==> src/rtl/pipe_pkg.sv <==
// Shared types for the pipeline hazard controller.
// Scoreboard rd fields are zero-extended to RD_MAX_W bits.
package pipe_pkg;

  localparam int RD_MAX_W = 8;
  localparam int FWD_NONE = 0;
  localparam logic [RD_MAX_W-1:0] REG_ZERO = '0;

  typedef struct packed {
    logic                valid;
    logic [RD_MAX_W-1:0] rd;
    logic                regwrite;
    logic                memread;
  } sb_entry_t;

endpackage

==> src/rtl/hazard_fwd_match.sv <==
// Single-operand forwarding matcher over the downstream
// scoreboard entries; the youngest matching producer wins.
module hazard_fwd_match
  import pipe_pkg::*;
#(
  parameter int FWD_DEPTH = 2,
  parameter int FSW       = $clog2(FWD_DEPTH+1)
) (
  input  logic [RD_MAX_W-1:0]     rs,
  input  logic                    rs_used,
  input  sb_entry_t [FWD_DEPTH:1] sb,
  output logic [FSW-1:0]          sel
);

  always_comb begin
    sel = FSW'(FWD_NONE);
    for (int k = FWD_DEPTH; k >= 1; k--) begin
      if (rs_used && rs != REG_ZERO &&
          sb[k].valid && sb[k].regwrite &&
          sb[k].rd == rs)
        sel = FSW'(k);
    end
  end

endmodule

==> src/rtl/pipe_hazard_ctrl.sv <==
// Forwarding / load-use / branch-flush controller.
// HAZARD_PERF_CNT_EN adds saturating stall and flush counters.
module pipe_hazard_ctrl
  import pipe_pkg::*;
#(
  parameter int REG_AW    = 5,
  parameter int NUM_SRC   = 2,
  parameter int FWD_DEPTH = 2,
  parameter int LOAD_LAT  = 1,
  parameter int FSW       = $clog2(FWD_DEPTH+1)
) (
  input  logic                      clk_i,
  input  logic                      rst_i,
  input  logic                      id_valid_i,
  input  logic [NUM_SRC*REG_AW-1:0] id_rs_i,
  input  logic [NUM_SRC-1:0]        id_rs_used_i,
  input  logic [REG_AW-1:0]         id_rd_i,
  input  logic                      id_regwrite_i,
  input  logic                      id_memread_i,
  input  logic                      ex_branch_taken_i,
  output logic                      stall_o,
  output logic                      if_flush_o,
  output logic                      id_flush_o,
  output logic [NUM_SRC*FSW-1:0]    ex_fwd_sel_o
`ifdef HAZARD_PERF_CNT_EN
  ,
  output logic [31:0]               stall_cnt_o,
  output logic [31:0]               flush_cnt_o
`endif
);

  sb_entry_t [FWD_DEPTH:0]   sb;
  logic [NUM_SRC*REG_AW-1:0] ex_rs;
  logic [NUM_SRC-1:0]        ex_rs_used;
  logic                      load_use;
  logic                      ex_load;

  // Producer load whose data is not forwardable when ID reaches EX.
  always_comb begin
    load_use = 1'b0;
    for (int i = 0; i < NUM_SRC; i++) begin
      for (int k = 0; k < LOAD_LAT; k++) begin
        if (id_valid_i && id_rs_used_i[i] &&
            sb[k].valid && sb[k].memread &&
            sb[k].rd != REG_ZERO &&
            sb[k].rd == RD_MAX_W'(id_rs_i[i*REG_AW +: REG_AW]))
          load_use = 1'b1;
      end
    end
  end

  assign stall_o    = load_use & ~ex_branch_taken_i;
  assign if_flush_o = rst_i & ex_branch_taken_i;
  assign id_flush_o = rst_i & (ex_branch_taken_i | load_use);
  assign ex_load    = id_valid_i & ~id_flush_o;

  always_ff @(posedge clk_i or negedge rst_i) begin
    if (!rst_i) begin
      sb         <= '0;
      ex_rs      <= '0;
      ex_rs_used <= '0;
    end else begin
      sb[FWD_DEPTH:1] <= sb[FWD_DEPTH-1:0];
      sb[0].valid     <= ex_load;
      sb[0].rd        <= ex_load ? RD_MAX_W'(id_rd_i)
                                 : REG_ZERO;
      sb[0].regwrite  <= ex_load & id_regwrite_i;
      sb[0].memread   <= ex_load & id_memread_i;
      ex_rs           <= ex_load ? id_rs_i : '0;
      ex_rs_used      <= ex_load ? id_rs_used_i : '0;
    end
  end

  for (genvar i = 0; i < NUM_SRC; i++) begin : g_fwd
    hazard_fwd_match #(
      .FWD_DEPTH (FWD_DEPTH),
      .FSW       (FSW)
    ) u_match (
      .rs      (RD_MAX_W'(ex_rs[i*REG_AW +: REG_AW])),
      .rs_used (ex_rs_used[i]),
      .sb      (sb[FWD_DEPTH:1]),
      .sel     (ex_fwd_sel_o[i*FSW +: FSW])
    );
  end

`ifdef HAZARD_PERF_CNT_EN
  always_ff @(posedge clk_i or negedge rst_i) begin
    if (!rst_i) begin
      stall_cnt_o <= '0;
      flush_cnt_o <= '0;
    end else begin
      if (stall_o && stall_cnt_o != '1)
        stall_cnt_o <= stall_cnt_o + 32'd1;
      if (if_flush_o && flush_cnt_o != '1)
        flush_cnt_o <= flush_cnt_o + 32'd1;
    end
  end
`endif

endmodule
==> config.mk <==
export PLATFORM = asap7
export DESIGN_NAME = pipe_hazard_ctrl
export DESIGN_NICKNAME = d
export VERILOG_FILES = /design/src/rtl/pipe_pkg.sv /design/src/rtl/hazard_fwd_match.sv /design/src/rtl/pipe_hazard_ctrl.sv
export SDC_FILE = /design/constraint.sdc
export NUM_CORES = 1
export LEC_CHECK = 0
export ABC_AREA = 1
export BUFFER_PORTS_ARGS = -buffer_cell BUFx2_ASAP7_75t_R
export CORE_MARGIN = 1
export CORE_UTILIZATION = 45
export CORNER = TC
export DETAILED_ROUTE_END_ITERATION = 16
export PLACE_DENSITY = 0.72
export SYNTH_ARGS = -nofsm -noshare
export SYNTH_HDL_FRONTEND = slang
export SYNTH_SLANG_ARGS = --single-unit
==> constraint.sdc <==
# times in ps, capacitances in fF
create_clock -name clk_i -period 320 [get_ports clk_i]
set_input_delay 64 -clock clk_i [delete_from_list [all_inputs] [get_ports clk_i]]
set_output_delay 64 -clock clk_i [all_outputs]
set_load 1 [all_outputs]
==> results.rst, run 1 <==
.. list-table::
   :header-rows: 1

   * - Metric
     - Value
   * - Outcome
     - finished with violations
   * - Violated checks
     - setup timing
   * - Switching share of power
     - 0.305
   * - Total number of placement rows
     - 27
   * - Sum of overflow across all layers after global routing
     - 0
   * - Maximum capacitance violations
     - 0
   * - Part of the total power dissipated in combinational logic
     - 0.215
   * - Last weighted congestion value of the routability-driven placer
     - 0.504
   * - Number of filler cells placed in the layout
     - 314
   * - Hold violation count in the final report
     - 0
   * - Worst endpoint data arrival time
     - 263 ps
   * - Endpoint class of the critical path
     - primary output
   * - Critical path start-end classification
     - flip-flop to primary output
   * - IR Drop Worst-Case VDD
     - 1.35 mV
   * - Later-pin clock latency in the skew report
     - 51 ps
   * - Root Buffer Master
     - BUFx2_ASAP7_75t_R
   * - Switching power total
     - 0.0000700 W
   * - Cell Area, Placed
     - 31.1 um2
   * - Register share of total power
     - 0.426
   * - Power per unit of standard cell area
     - 7030 nW/um2
   * - Slowest stage cell, crit path
     - DFFASRHQNx1_ASAP7_75t_R
   * - Worst Path Max Fanout
     - 3
   * - Part of the cycle the worst path needs
     - 1.02
   * - Mean number of vias per cell
     - 4.80
   * - Share of final-layout standard cells stronger than drive strength 1
     - 0.325
   * - TritonCTS clock tree
     - done
   * - Initial detailed-routing violation count
     - 11
   * - Number of global-route vias before repair
     - 1515
   * - Layout net count
     - 277
   * - Clk sinks
     - 34
   * - Critical path required time
     - 256 ps
   * - Area growth syn-to-layout
     - 25.7%
   * - Worst min path class
     - primary input to asynchronous set/reset pin
   * - Global Route Usage Sum
     - 0.0570
   * - Worst path max stage delay
     - 81 ps
   * - Element type at the critical path start
     - flip-flop
   * - Count of input and output buffers
     - 29
   * - Average wire length per cell after detail routing
     - 1.19 um
   * - Layout Cell Area excl Fill
     - 32.7 um2
   * - Setup ws final
     - -7.24 ps
   * - Time the final worst path needs with I/O delays and setup
     - 327 ps
   * - Via Count
     - 1484
   * - Pin count of the biggest net entering global routing
     - 30
   * - Worst max-slew margin expressed relative to the limit
     - 0.716
   * - Avg Inst Size Synth
     - 0.148 um2
   * - CTS Buf Count
     - 5
   * - Min Hold Slack
     - 18.3 ps
   * - Pre-CTS setup slack
     - 33.6 ps
   * - FMAX
     - 3060 MHz
   * - Synthesis Warnings
     - 1
   * - Multi-input combinational cell area
     - 10.9 um2
   * - # DRC
     - 0
   * - Pint
     - 0.000160 W
   * - Clock group share of total power
     - 0.359
   * - Level count of the clock H-tree
     - 2
   * - Detail Placement HPWL
     - 298 um
   * - Clock skew
     - 5.13 ps
   * - DIE WIDTH
     - 9.60 um
   * - Post-synthesis cell type count
     - 17
   * - Max Slew Vio Count
     - 0
   * - Top Ports
     - 30
   * - Clock transition at the registers of the reported paths
     - 31 ps
   * - DRT Pass-1 Iters
     - 3
   * - Ordered list of cells on the worst path
     - XNOR2x2, OA21x2, NAND2x1, OR4x1, NOR2x1, BUFx3
   * - Starting density of the core
     - 0.472
   * - Die Height
     - 9.60 um
   * - Maximum clock path buffer count
     - 2
   * - Final count of negative-setup-slack endpoints
     - 3
   * - Pleak
     - 19.7 nW
   * - Routed Wire Length
     - 368 um
   * - Wire length of the first global-routing pass
     - 635 um
   * - Sequential cell area
     - 12.9 um2
   * - Synthesized instance count
     - 176
   * - DRT antenna net count
     - 0
   * - Unrepaired setup endpoints after global routing
     - yes
   * - Number of antenna diodes
     - 0
   * - Sequential fraction of the synthesis area
     - 0.495
   * - Transition at the pin with the smallest max-transition slack
     - 90.8 ps
   * - Core outline area
     - 55.1 um2
   * - Die footprint
     - 92.2 um2
   * - Netlist area before placement
     - 26.0 um2
   * - FF+latch count, synth
     - 34
[metal layers]
metal | global-route usage | vias to the layer above | wire length [um]
M4 | 0.0301 | 19 | 32
M1 | - | 628 | -
M5 | 0.0243 | 0 | 18
M3 | 0.122 | 53 | 189
M6 | 0 | 0 | 0
M2 | 0.102 | 784 | 128
M7 | 0 | - | 0
[sequential cells by signal, summed over array words and instances (netlist names)]
signal      count
ex_rs_used      2
ex_rs          10
sb             22
[through the flow]
stage | TNS [ps] | std cells | util | total power, W
after detailed placement | 0 | 293 | 0.565 | 0.000148
after CTS | -21.2 | 304 | 0.585 | 0.000230
after global placement | 0 | 293 | 0.565 | 0.000148
after floorplan | 0 | 209 | - | 0.000137
after global routing | -73.3 | 309 | 0.593 | 0.000239
final | -14.8 | 309 | 0.593 | 0.000230
[final timing paths]
path                            cells past startpoint         endpoint         start  slack, ps
worst max-delay path                                6  ex_fwd_sel_o[3]      ex_rs[9]         -7
worst min-delay path                                2            sb[2]         rst_i         18
worst max register to register                      9         ex_rs[9]         sb[2]         40
worst min register to register                      1           sb[12]         sb[1]         44
max in group asynchronous                           3         ex_rs[8]         rst_i        220
min in group clk_i                                  3            sb[0]  id_memread_i         26
[synthesized netlist by cell type]
| cell type | instances | area share |
|---|---|---|
| AND2x2_ASAP7_75t_R | 5 | 0.017 |
| AND3x1_ASAP7_75t_R | 2 | 0.0067 |
| AND5x1_ASAP7_75t_R | 2 | 0.0090 |
| AOI21x1_ASAP7_75t_R | 1 | 0.0045 |
| BUFx6f_ASAP7_75t_R | 2 | 0.011 |
| DFFASRHQNx1_ASAP7_75t_R | 34 | 0.50 |
| INVx1_ASAP7_75t_R | 43 | 0.072 |
| NAND2x1_ASAP7_75t_R | 9 | 0.030 |
| NAND3x1_ASAP7_75t_R | 3 | 0.018 |
| NOR2x1_ASAP7_75t_R | 35 | 0.12 |
| OA21x2_ASAP7_75t_R | 2 | 0.0078 |
| OAI21x1_ASAP7_75t_R | 4 | 0.018 |
| OR3x1_ASAP7_75t_R | 3 | 0.010 |
| OR4x1_ASAP7_75t_R | 2 | 0.0078 |
| TIEHIx1_ASAP7_75t_R | 1 | 0.0017 |
| XNOR2x2_ASAP7_75t_R | 19 | 0.12 |
| XOR2x2_ASAP7_75t_R | 9 | 0.055 |
[power groups by stage]
| stage | sequential (W) | combinational (W) | clock, W |
|---|---|---|---|
| finish | 0.0000979 | 0.0000494 | 0.0000825 |
| global route | 0.0000984 | 0.0000522 | 0.0000880 |
| CTS | 0.0000981 | 0.0000483 | 0.0000840 |
| detailed placement | 0.000101 | 0.0000473 | 0 |
| global placement | 0.000101 | 0.0000471 | 0 |
| floorplan | 0.000100 | 0.0000371 | 0 |
[worst max-delay path: cells and delay by family, from the launching register on]
kind / cells / cell delay [ps]
buffers and inverters: 1 / 18
XOR/XNOR: 1 / 36
AO/OA/AOI/OAI: 1 / 22
AND/OR/NAND/NOR: 3 / 55
flip-flops: 1 / 81
[cell families after synthesis]
logic type	Yosys count	synth area share
AND/OR/NAND/NOR	61	0.217
buffers and inverters	45	0.0835
flip-flops	34	0.495
XOR/XNOR	28	0.173
AO/OA/AOI/OAI	7	0.0303
other	1	0.00168
[layout by cell type, fill, tap and decap left out, drive strengths merged]
cell type  synthesis  layout
INV               43      43
BUF                2      48
OR3                3       3
NOR2              35      35
AND3               2       2
OA21               2       2
XNOR2             19      19
OR4                2       2
OAI21              4       4
DFFASRHQN         34      34
AND5               2       2
NAND2              9       9
AOI21              1       1
AND2               5       5
TIEHI              1      34
NAND3              3       3
XOR2               9       9
[area by class of cell]
class | instances | share of cell area
Multi-Input combinational cell | 96 | 0.334
Clock buffer | 8 | 0.0250
Tap cell | 54 | 0.0481
Inverter | 43 | 0.0575
Tie cell | 34 | 0.0455
Timing Repair Buffer | 40 | 0.0959
Sequential cell | 34 | 0.394
[what timing repair did]
| item | in CTS | in global routing |
|---|---|---|
| gates resized for setup | 4 | 1 |
| hold buffers | 0 | 1 |
| setup endpoints to repair | 5 | 6 |
| setup buffers | 3 | 4 |
| pin swaps | 16 | 3 |
| hold endpoints to repair | 0 | 1 |
Power figures use the tool's default switching activity.
==> run 2: changes to the inputs <==
Settings changed: CELL_PAD_IN_SITES_DETAIL_PLACEMENT set to 1, CELL_PAD_IN_SITES_GLOBAL_PLACEMENT set to 2, CORE_UTILIZATION 45 to 38, PLACE_DENSITY 0.72 to 0.85.
Clock period 320 ps to 332 ps, I/O delays scaled along.
==> results.rst, run 2 (same netlist as run 1, synthesis figures left out) <==
.. list-table::
   :header-rows: 1

   * - Metric
     - Value
   * - Die footprint
     - 106 um2
   * - DRT Pass-1 Iters
     - 2
   * - # DRC
     - 0
   * - Top Ports
     - 30
   * - Count of hold buffers inserted by post-cts repair
     - 0
   * - Wire length of the first global-routing pass
     - 674 um
   * - Number of global-route vias before repair
     - 1593
   * - Regs by FF count
     - sb (22), ex_rs (10), ex_rs_used (2)
   * - Die Height
     - 10.3 um
   * - Share of final-layout standard cells stronger than drive strength 1
     - 0.327
   * - DIE WIDTH
     - 10.3 um
   * - Family with the most delay on the worst path
     - flip-flops
   * - Detail Placement HPWL
     - 328 um
   * - DRT antenna net count
     - 0
   * - Ordered list of cells on the worst path
     - XNOR2x2, OA21x2, NAND2x1, OR4x1, NOR2x1, BUFx3
   * - Via Count
     - 1476
   * - Start of the worst register-to-register path
     - sb[2]
   * - M4 track demand over resource in global routing
     - 0.0277
   * - Number of antenna diodes
     - 0
   * - Element type at the critical path start
     - flip-flop
   * - Count of input and output buffers
     - 29
   * - Maximum clock path buffer count
     - 2
   * - CTS Buf Count
     - 5
   * - RR Endpoint
     - ex_rs_used[1]
   * - Clock skew
     - 4.27 ps
   * - Outcome
     - complete, no violations
   * - Global Route Usage Sum
     - 0.0503
   * - Unrepaired setup endpoints after global routing
     - yes
   * - Buffers plus inverters on the worst setup path
     - 1
   * - Power per unit of standard cell area
     - 6800 nW/um2
   * - Hold violation count in the final report
     - 0
   * - Area growth syn-to-layout
     - 26.1%
   * - Part of the cycle the worst path needs
     - 0.993
   * - Min Hold Slack
     - 5.19 ps
   * - Sum of overflow across all layers after global routing
     - 0
   * - Worst reg-to-reg setup slack
     - 57 ps
   * - Starting density of the core
     - 0.391
   * - Largest register by flop count
     - sb
   * - Top Usage Layer GRT
     - M3
   * - Critical path required time
     - 266 ps
   * - Worst-case reg-to-reg path depth
     - 9
   * - Root Buffer Master
     - BUFx2_ASAP7_75t_R
   * - Total number of placement rows
     - 30
   * - Most common cell after layout, fill and taps aside
     - INVx1_ASAP7_75t_R
   * - Slowest stage cell, crit path
     - DFFASRHQNx1_ASAP7_75t_R
   * - Layout net count
     - 276
   * - GR Layer Usage M2
     - 0.0880
   * - Average wire length per cell after detail routing
     - 1.27 um
   * - Initial detailed-routing violation count
     - 7
   * - Global routing usage on M3
     - 0.107
   * - Endpoint class of the critical path
     - primary output
   * - Later-pin clock latency in the skew report
     - 51 ps
   * - Total power
     - 0.000223 W
   * - IR Drop Worst-Case VDD
     - 1.17 mV
   * - Clk sinks
     - 34
   * - Number of filler cells placed in the layout
     - 468
   * - Routed Wire Length
     - 398 um
   * - Pleak
     - 19.6 nW
   * - Number of flip-flops in the largest register
     - 22
   * - Worst max-slew margin expressed relative to the limit
     - 0.709
   * - Final count of negative-setup-slack endpoints
     - 0
   * - Worst min path class
     - primary input to asynchronous set/reset pin
   * - FMAX
     - 3030 MHz
   * - Worst endpoint data arrival time
     - 263 ps
   * - Worst Path Max Fanout
     - 3
   * - Mean number of vias per cell
     - 4.70
   * - Core outline area
     - 66.5 um2
   * - Commonest non-fill, non-tap cells in the layout
     - INVx1_ASAP7_75t_R (42), NOR2x1_ASAP7_75t_R (35), DFFASRHQNx1_ASAP7_75t_R (34), TIEHIx1_ASAP7_75t_R (34), BUFx2_ASAP7_75t_R (31)
   * - Transition at the pin with the smallest max-transition slack
     - 93.1 ps
   * - Critical path start-end classification
     - flip-flop to primary output
   * - Clock transition at the registers of the reported paths
     - 32 ps
   * - Maximum capacitance violations
     - 0
   * - Level count of the clock H-tree
     - 2
   * - TritonCTS clock tree
     - done
   * - Time the final worst path needs with I/O delays and setup
     - 330 ps
   * - Worst path max stage delay
     - 80 ps
   * - Last weighted congestion value of the routability-driven placer
     - 0.531
   * - Pin count of the biggest net entering global routing
     - 31
   * - Max Slew Vio Count
     - 0
==> run 2: repair_timing <==
action                                  CTS  global route
gates resized for setup                   3             2
pin swaps                                 9             8
setup buffers                             6             1
endpoints found under the setup margin    3             5
==> run 2: worst max path at each step <==
stage	endpoint	from	cells past startpoint	slack (ps)
after global routing	ex_fwd_sel_o[3]	ex_rs[9]	6	-11
after floorplan	ex_fwd_sel_o[3]	ex_rs[7]	6	82
final	ex_fwd_sel_o[3]	ex_rs[9]	6	2
after detailed placement	id_flush_o	id_rs_used_i[0]	10	44
after global placement	id_flush_o	id_valid_i	10	44
after CTS	ex_fwd_sel_o[3]	ex_rs[9]	6	-2
==> run 2: where the power goes <==
| group | switching (W) | internal, W | leakage (nW) |
|---|---|---|---|
| Sequential | 0.00000645 | 0.0000879 | 5.37 |
| Combinational | 0.0000225 | 0.0000252 | 13.3 |
| Clock | 0.0000401 | 0.0000408 | 0.955 |
==> run 2: worst reg2reg max path, delay by kind of cell, from the launching register on <==
kind / cells / stage delay, ps
buffers and inverters: 2 / 53
xor gates and xnor gates: 1 / 38
AOI/OAI and AO/OA: 1 / 19
DFF: 1 / 78
and+or+nand+nor: 5 / 69
==> run 2: per-layer routing <==
metal  wire [um]  up-vias
M1             -      626
M2           143      790
M3           203       47
M4            34       13
M5            16        0
M6             0        0
M7             0        -
==> run 2: metrics by stage <==
step           TNS [ps]  worst slack, ps  cells   util  cell area, um2
2_1_floorplan         0             81.5    209      -            27.5
3_3_place_gp          0             44.4    299  0.471            31.3
3_5_place_dp          0             43.9    299  0.471            31.3
4_1_cts           -2.38            -2.38    313  0.492            32.7
5_1_grt           -27.2            -10.8    314  0.493            32.8
6_report              0             2.17    314  0.493            32.8
==> run 2: area by class of cell <==
type / instances / area, um2 / share of cell area
clock buffer: 8 / 0.816 / 0.0249
inverter: 43 / 1.90 / 0.0578
multi-input combinational: 96 / 10.9 / 0.333
sequential: 34 / 12.9 / 0.393
tap: 60 / 1.75 / 0.0533
tie: 34 / 1.49 / 0.0453
timing repair buffer: 39 / 3.05 / 0.0929
==> run 3: changes to the inputs <==
Settings changed: CELL_PAD_IN_SITES_GLOBAL_PLACEMENT 2 to 1, CORE_UTILIZATION 38 to 45, PLACE_DENSITY 0.85 to 0.84.
==> results.rst, run 3 (same netlist as run 1, synthesis figures left out) <==
.. list-table::
   :header-rows: 1

   * - Metric
     - Value
   * - Maximum clock path buffer count
     - 2
   * - Slowest stage cell, crit path
     - DFFASRHQNx1_ASAP7_75t_R
   * - Layout net count
     - 276
   * - Die Height
     - 9.60 um
   * - Pleak
     - 19.6 nW
   * - Hold violation count in the final report
     - 0
   * - FMAX
     - 3040 MHz
   * - Number of flip-flops in the largest register
     - 22
   * - Clock group share of total power
     - 0.359
   * - Switching share of power
     - 0.307
   * - Root Buffer Master
     - BUFx2_ASAP7_75t_R
   * - Most common cell after layout, fill and taps aside
     - INVx1_ASAP7_75t_R
   * - Worst endpoint data arrival time
     - 263 ps
   * - Clock transition at the registers of the reported paths
     - 30 ps
   * - Setup ws final
     - 2.74 ps
   * - Switching power total
     - 0.0000683 W
   * - Worst max-slew margin expressed relative to the limit
     - 0.707
   * - Critical path required time
     - 266 ps
   * - Sum of overflow across all layers after global routing
     - 0
   * - Min Hold Slack
     - 4.36 ps
   * - Worst-case reg-to-reg path depth
     - 9
   * - Endpoint class of the critical path
     - primary output
   * - Total number of placement rows
     - 27
   * - Ordered list of cells on the worst path
     - AND2x2, INVx1, OAI21x1, INVx1, AND5x1, NOR2x1, BUFx3
   * - Max Slew Vio Count
     - 0
   * - Top Ports
     - 30
   * - Pin count of the biggest net entering global routing
     - 31
   * - Part of the cycle the worst path needs
     - 0.992
   * - Share of final-layout standard cells stronger than drive strength 1
     - 0.327
   * - Regs by FF count
     - sb (22), ex_rs (10), ex_rs_used (2)
   * - Core outline area
     - 55.1 um2
   * - Start of the worst register-to-register path
     - sb[2]
   * - Starting density of the core
     - 0.472
   * - Number of global-route vias before repair
     - 1606
   * - Level count of the clock H-tree
     - 2
   * - DIE WIDTH
     - 9.60 um
   * - TritonCTS clock tree
     - done
   * - Worst path max stage delay
     - 77 ps
   * - Clock skew
     - 4.55 ps
   * - Transition at the pin with the smallest max-transition slack
     - 93.9 ps
   * - Area growth syn-to-layout
     - 25.4%
   * - Detail Placement HPWL
     - 338 um
   * - IR Drop Worst-Case VDD
     - 1.75 mV
   * - Clk sinks
     - 34
   * - # DRC
     - 0
   * - Worst Path Max Fanout
     - 4
   * - Part of the total power dissipated in combinational logic
     - 0.216
   * - Outcome
     - complete, no violations
   * - Via Count
     - 1480
   * - Time the final worst path needs with I/O delays and setup
     - 329 ps
   * - Critical path start-end classification
     - flip-flop to primary output
   * - Pre-CTS setup slack
     - 41.4 ps
   * - DRT Pass-1 Iters
     - 3
   * - Worst min path class
     - primary input to asynchronous set/reset pin
   * - Later-pin clock latency in the skew report
     - 51 ps
   * - Number of antenna diodes
     - 0
   * - Buffers plus inverters on the worst setup path
     - 3
   * - Family with the most delay on the worst path
     - simple AND/OR/NAND/NOR gates
   * - Register share of total power
     - 0.425
   * - Routed Wire Length
     - 409 um
   * - Most used cell along the critical path
     - INVx1_ASAP7_75t_R
   * - Mean number of vias per cell
     - 4.81
   * - Last weighted congestion value of the routability-driven placer
     - 0.530
   * - Pint
     - 0.000154 W
   * - Maximum capacitance violations
     - 0
   * - Power per unit of standard cell area
     - 6810 nW/um2
   * - RR Endpoint
     - ex_rs[0]
   * - Initial detailed-routing violation count
     - 19
   * - DRT antenna net count
     - 0
   * - Die footprint
     - 92.2 um2
   * - Final count of negative-setup-slack endpoints
     - 0
   * - Largest register by flop count
     - sb
   * - Global Route Usage Sum
     - 0.0632
   * - Count of input and output buffers
     - 29
   * - Wire length of the first global-routing pass
     - 697 um
   * - Element type at the critical path start
     - flip-flop
   * - Commonest non-fill, non-tap cells in the layout
     - INVx1_ASAP7_75t_R (42), NOR2x1_ASAP7_75t_R (35), DFFASRHQNx1_ASAP7_75t_R (34), TIEHIx1_ASAP7_75t_R (34), BUFx2_ASAP7_75t_R (31)
   * - Unrepaired setup endpoints after global routing
     - yes
   * - CTS Buf Count
     - 5
   * - Worst reg-to-reg setup slack
     - 46 ps
   * - Number of gates on the worst path with buffers counted
     - 7
   * - Average wire length per cell after detail routing
     - 1.33 um
## run 3: per-stage QoR
stage	TNS, ps	std cells	total power, W	area, um2	util
floorplan	0	209	0.000132	27.5	-
global placement	0	293	0.000143	31.1	0.565
detailed placement	0	293	0.000144	31.1	0.565
CTS	-0.602	305	0.000223	32.3	0.587
global route	-19.7	308	0.000231	32.6	0.592
finish	0	308	0.000222	32.6	0.592
## run 3: cell type report
cell class / count / area (um2)
Sequential cell: 34 / 12.9
Multi-Input combinational cell: 96 / 10.9
Fill cell: 424 / 22.5
Tie cell: 34 / 1.49
Timing Repair Buffer: 39 / 3.05
Clock buffer: 8 / 0.816
Inverter: 43 / 1.90
Tap cell: 54 / 1.57
## run 3: metal layers
metal	vias up	wire, um	GRT usage
M7	-	0	0
M6	0	0	0
M5	0	16	0.0267
M4	13	32	0.0306
M3	57	224	0.137
M2	784	135	0.114
M1	626	-	-
## run 3: worst max path at each step
stage / slack [ps] / from / endpoint
2_1_floorplan: 82 / ex_rs[7] / ex_fwd_sel_o[3]
3_3_place_gp: 44 / id_rs_used_i[0] / ex_rs[0]
3_5_place_dp: 41 / id_valid_i / sb[6]
4_1_cts: -0.4 / ex_rs[9] / ex_fwd_sel_o[3]
5_1_grt: -8 / ex_rs[8] / ex_fwd_sel_o[3]
6_report: 3 / ex_rs[8] / ex_fwd_sel_o[3]
## run 3: power groups by stage
| stage | Sequential [W] | Clock [W] | Combinational [W] |
|---|---|---|---|
| 3_3_place_gp | 0.0000973 | 0 | 0.0000455 |
| 3_5_place_dp | 0.0000975 | 0 | 0.0000462 |
| 6_report | 0.0000944 | 0.0000798 | 0.0000481 |
| 2_1_floorplan | 0.0000965 | 0 | 0.0000357 |
| 5_1_grt | 0.0000949 | 0.0000854 | 0.0000508 |
| 4_1_cts | 0.0000946 | 0.0000813 | 0.0000475 |
## run 3: timing repair
action / in CTS / in global routing
resized for setup: 3 / 2
hold buffers: 0 / 0
setup buffers: 4 / 3
pin swaps: 8 / 15
endpoints found under the setup margin: 3 / 4
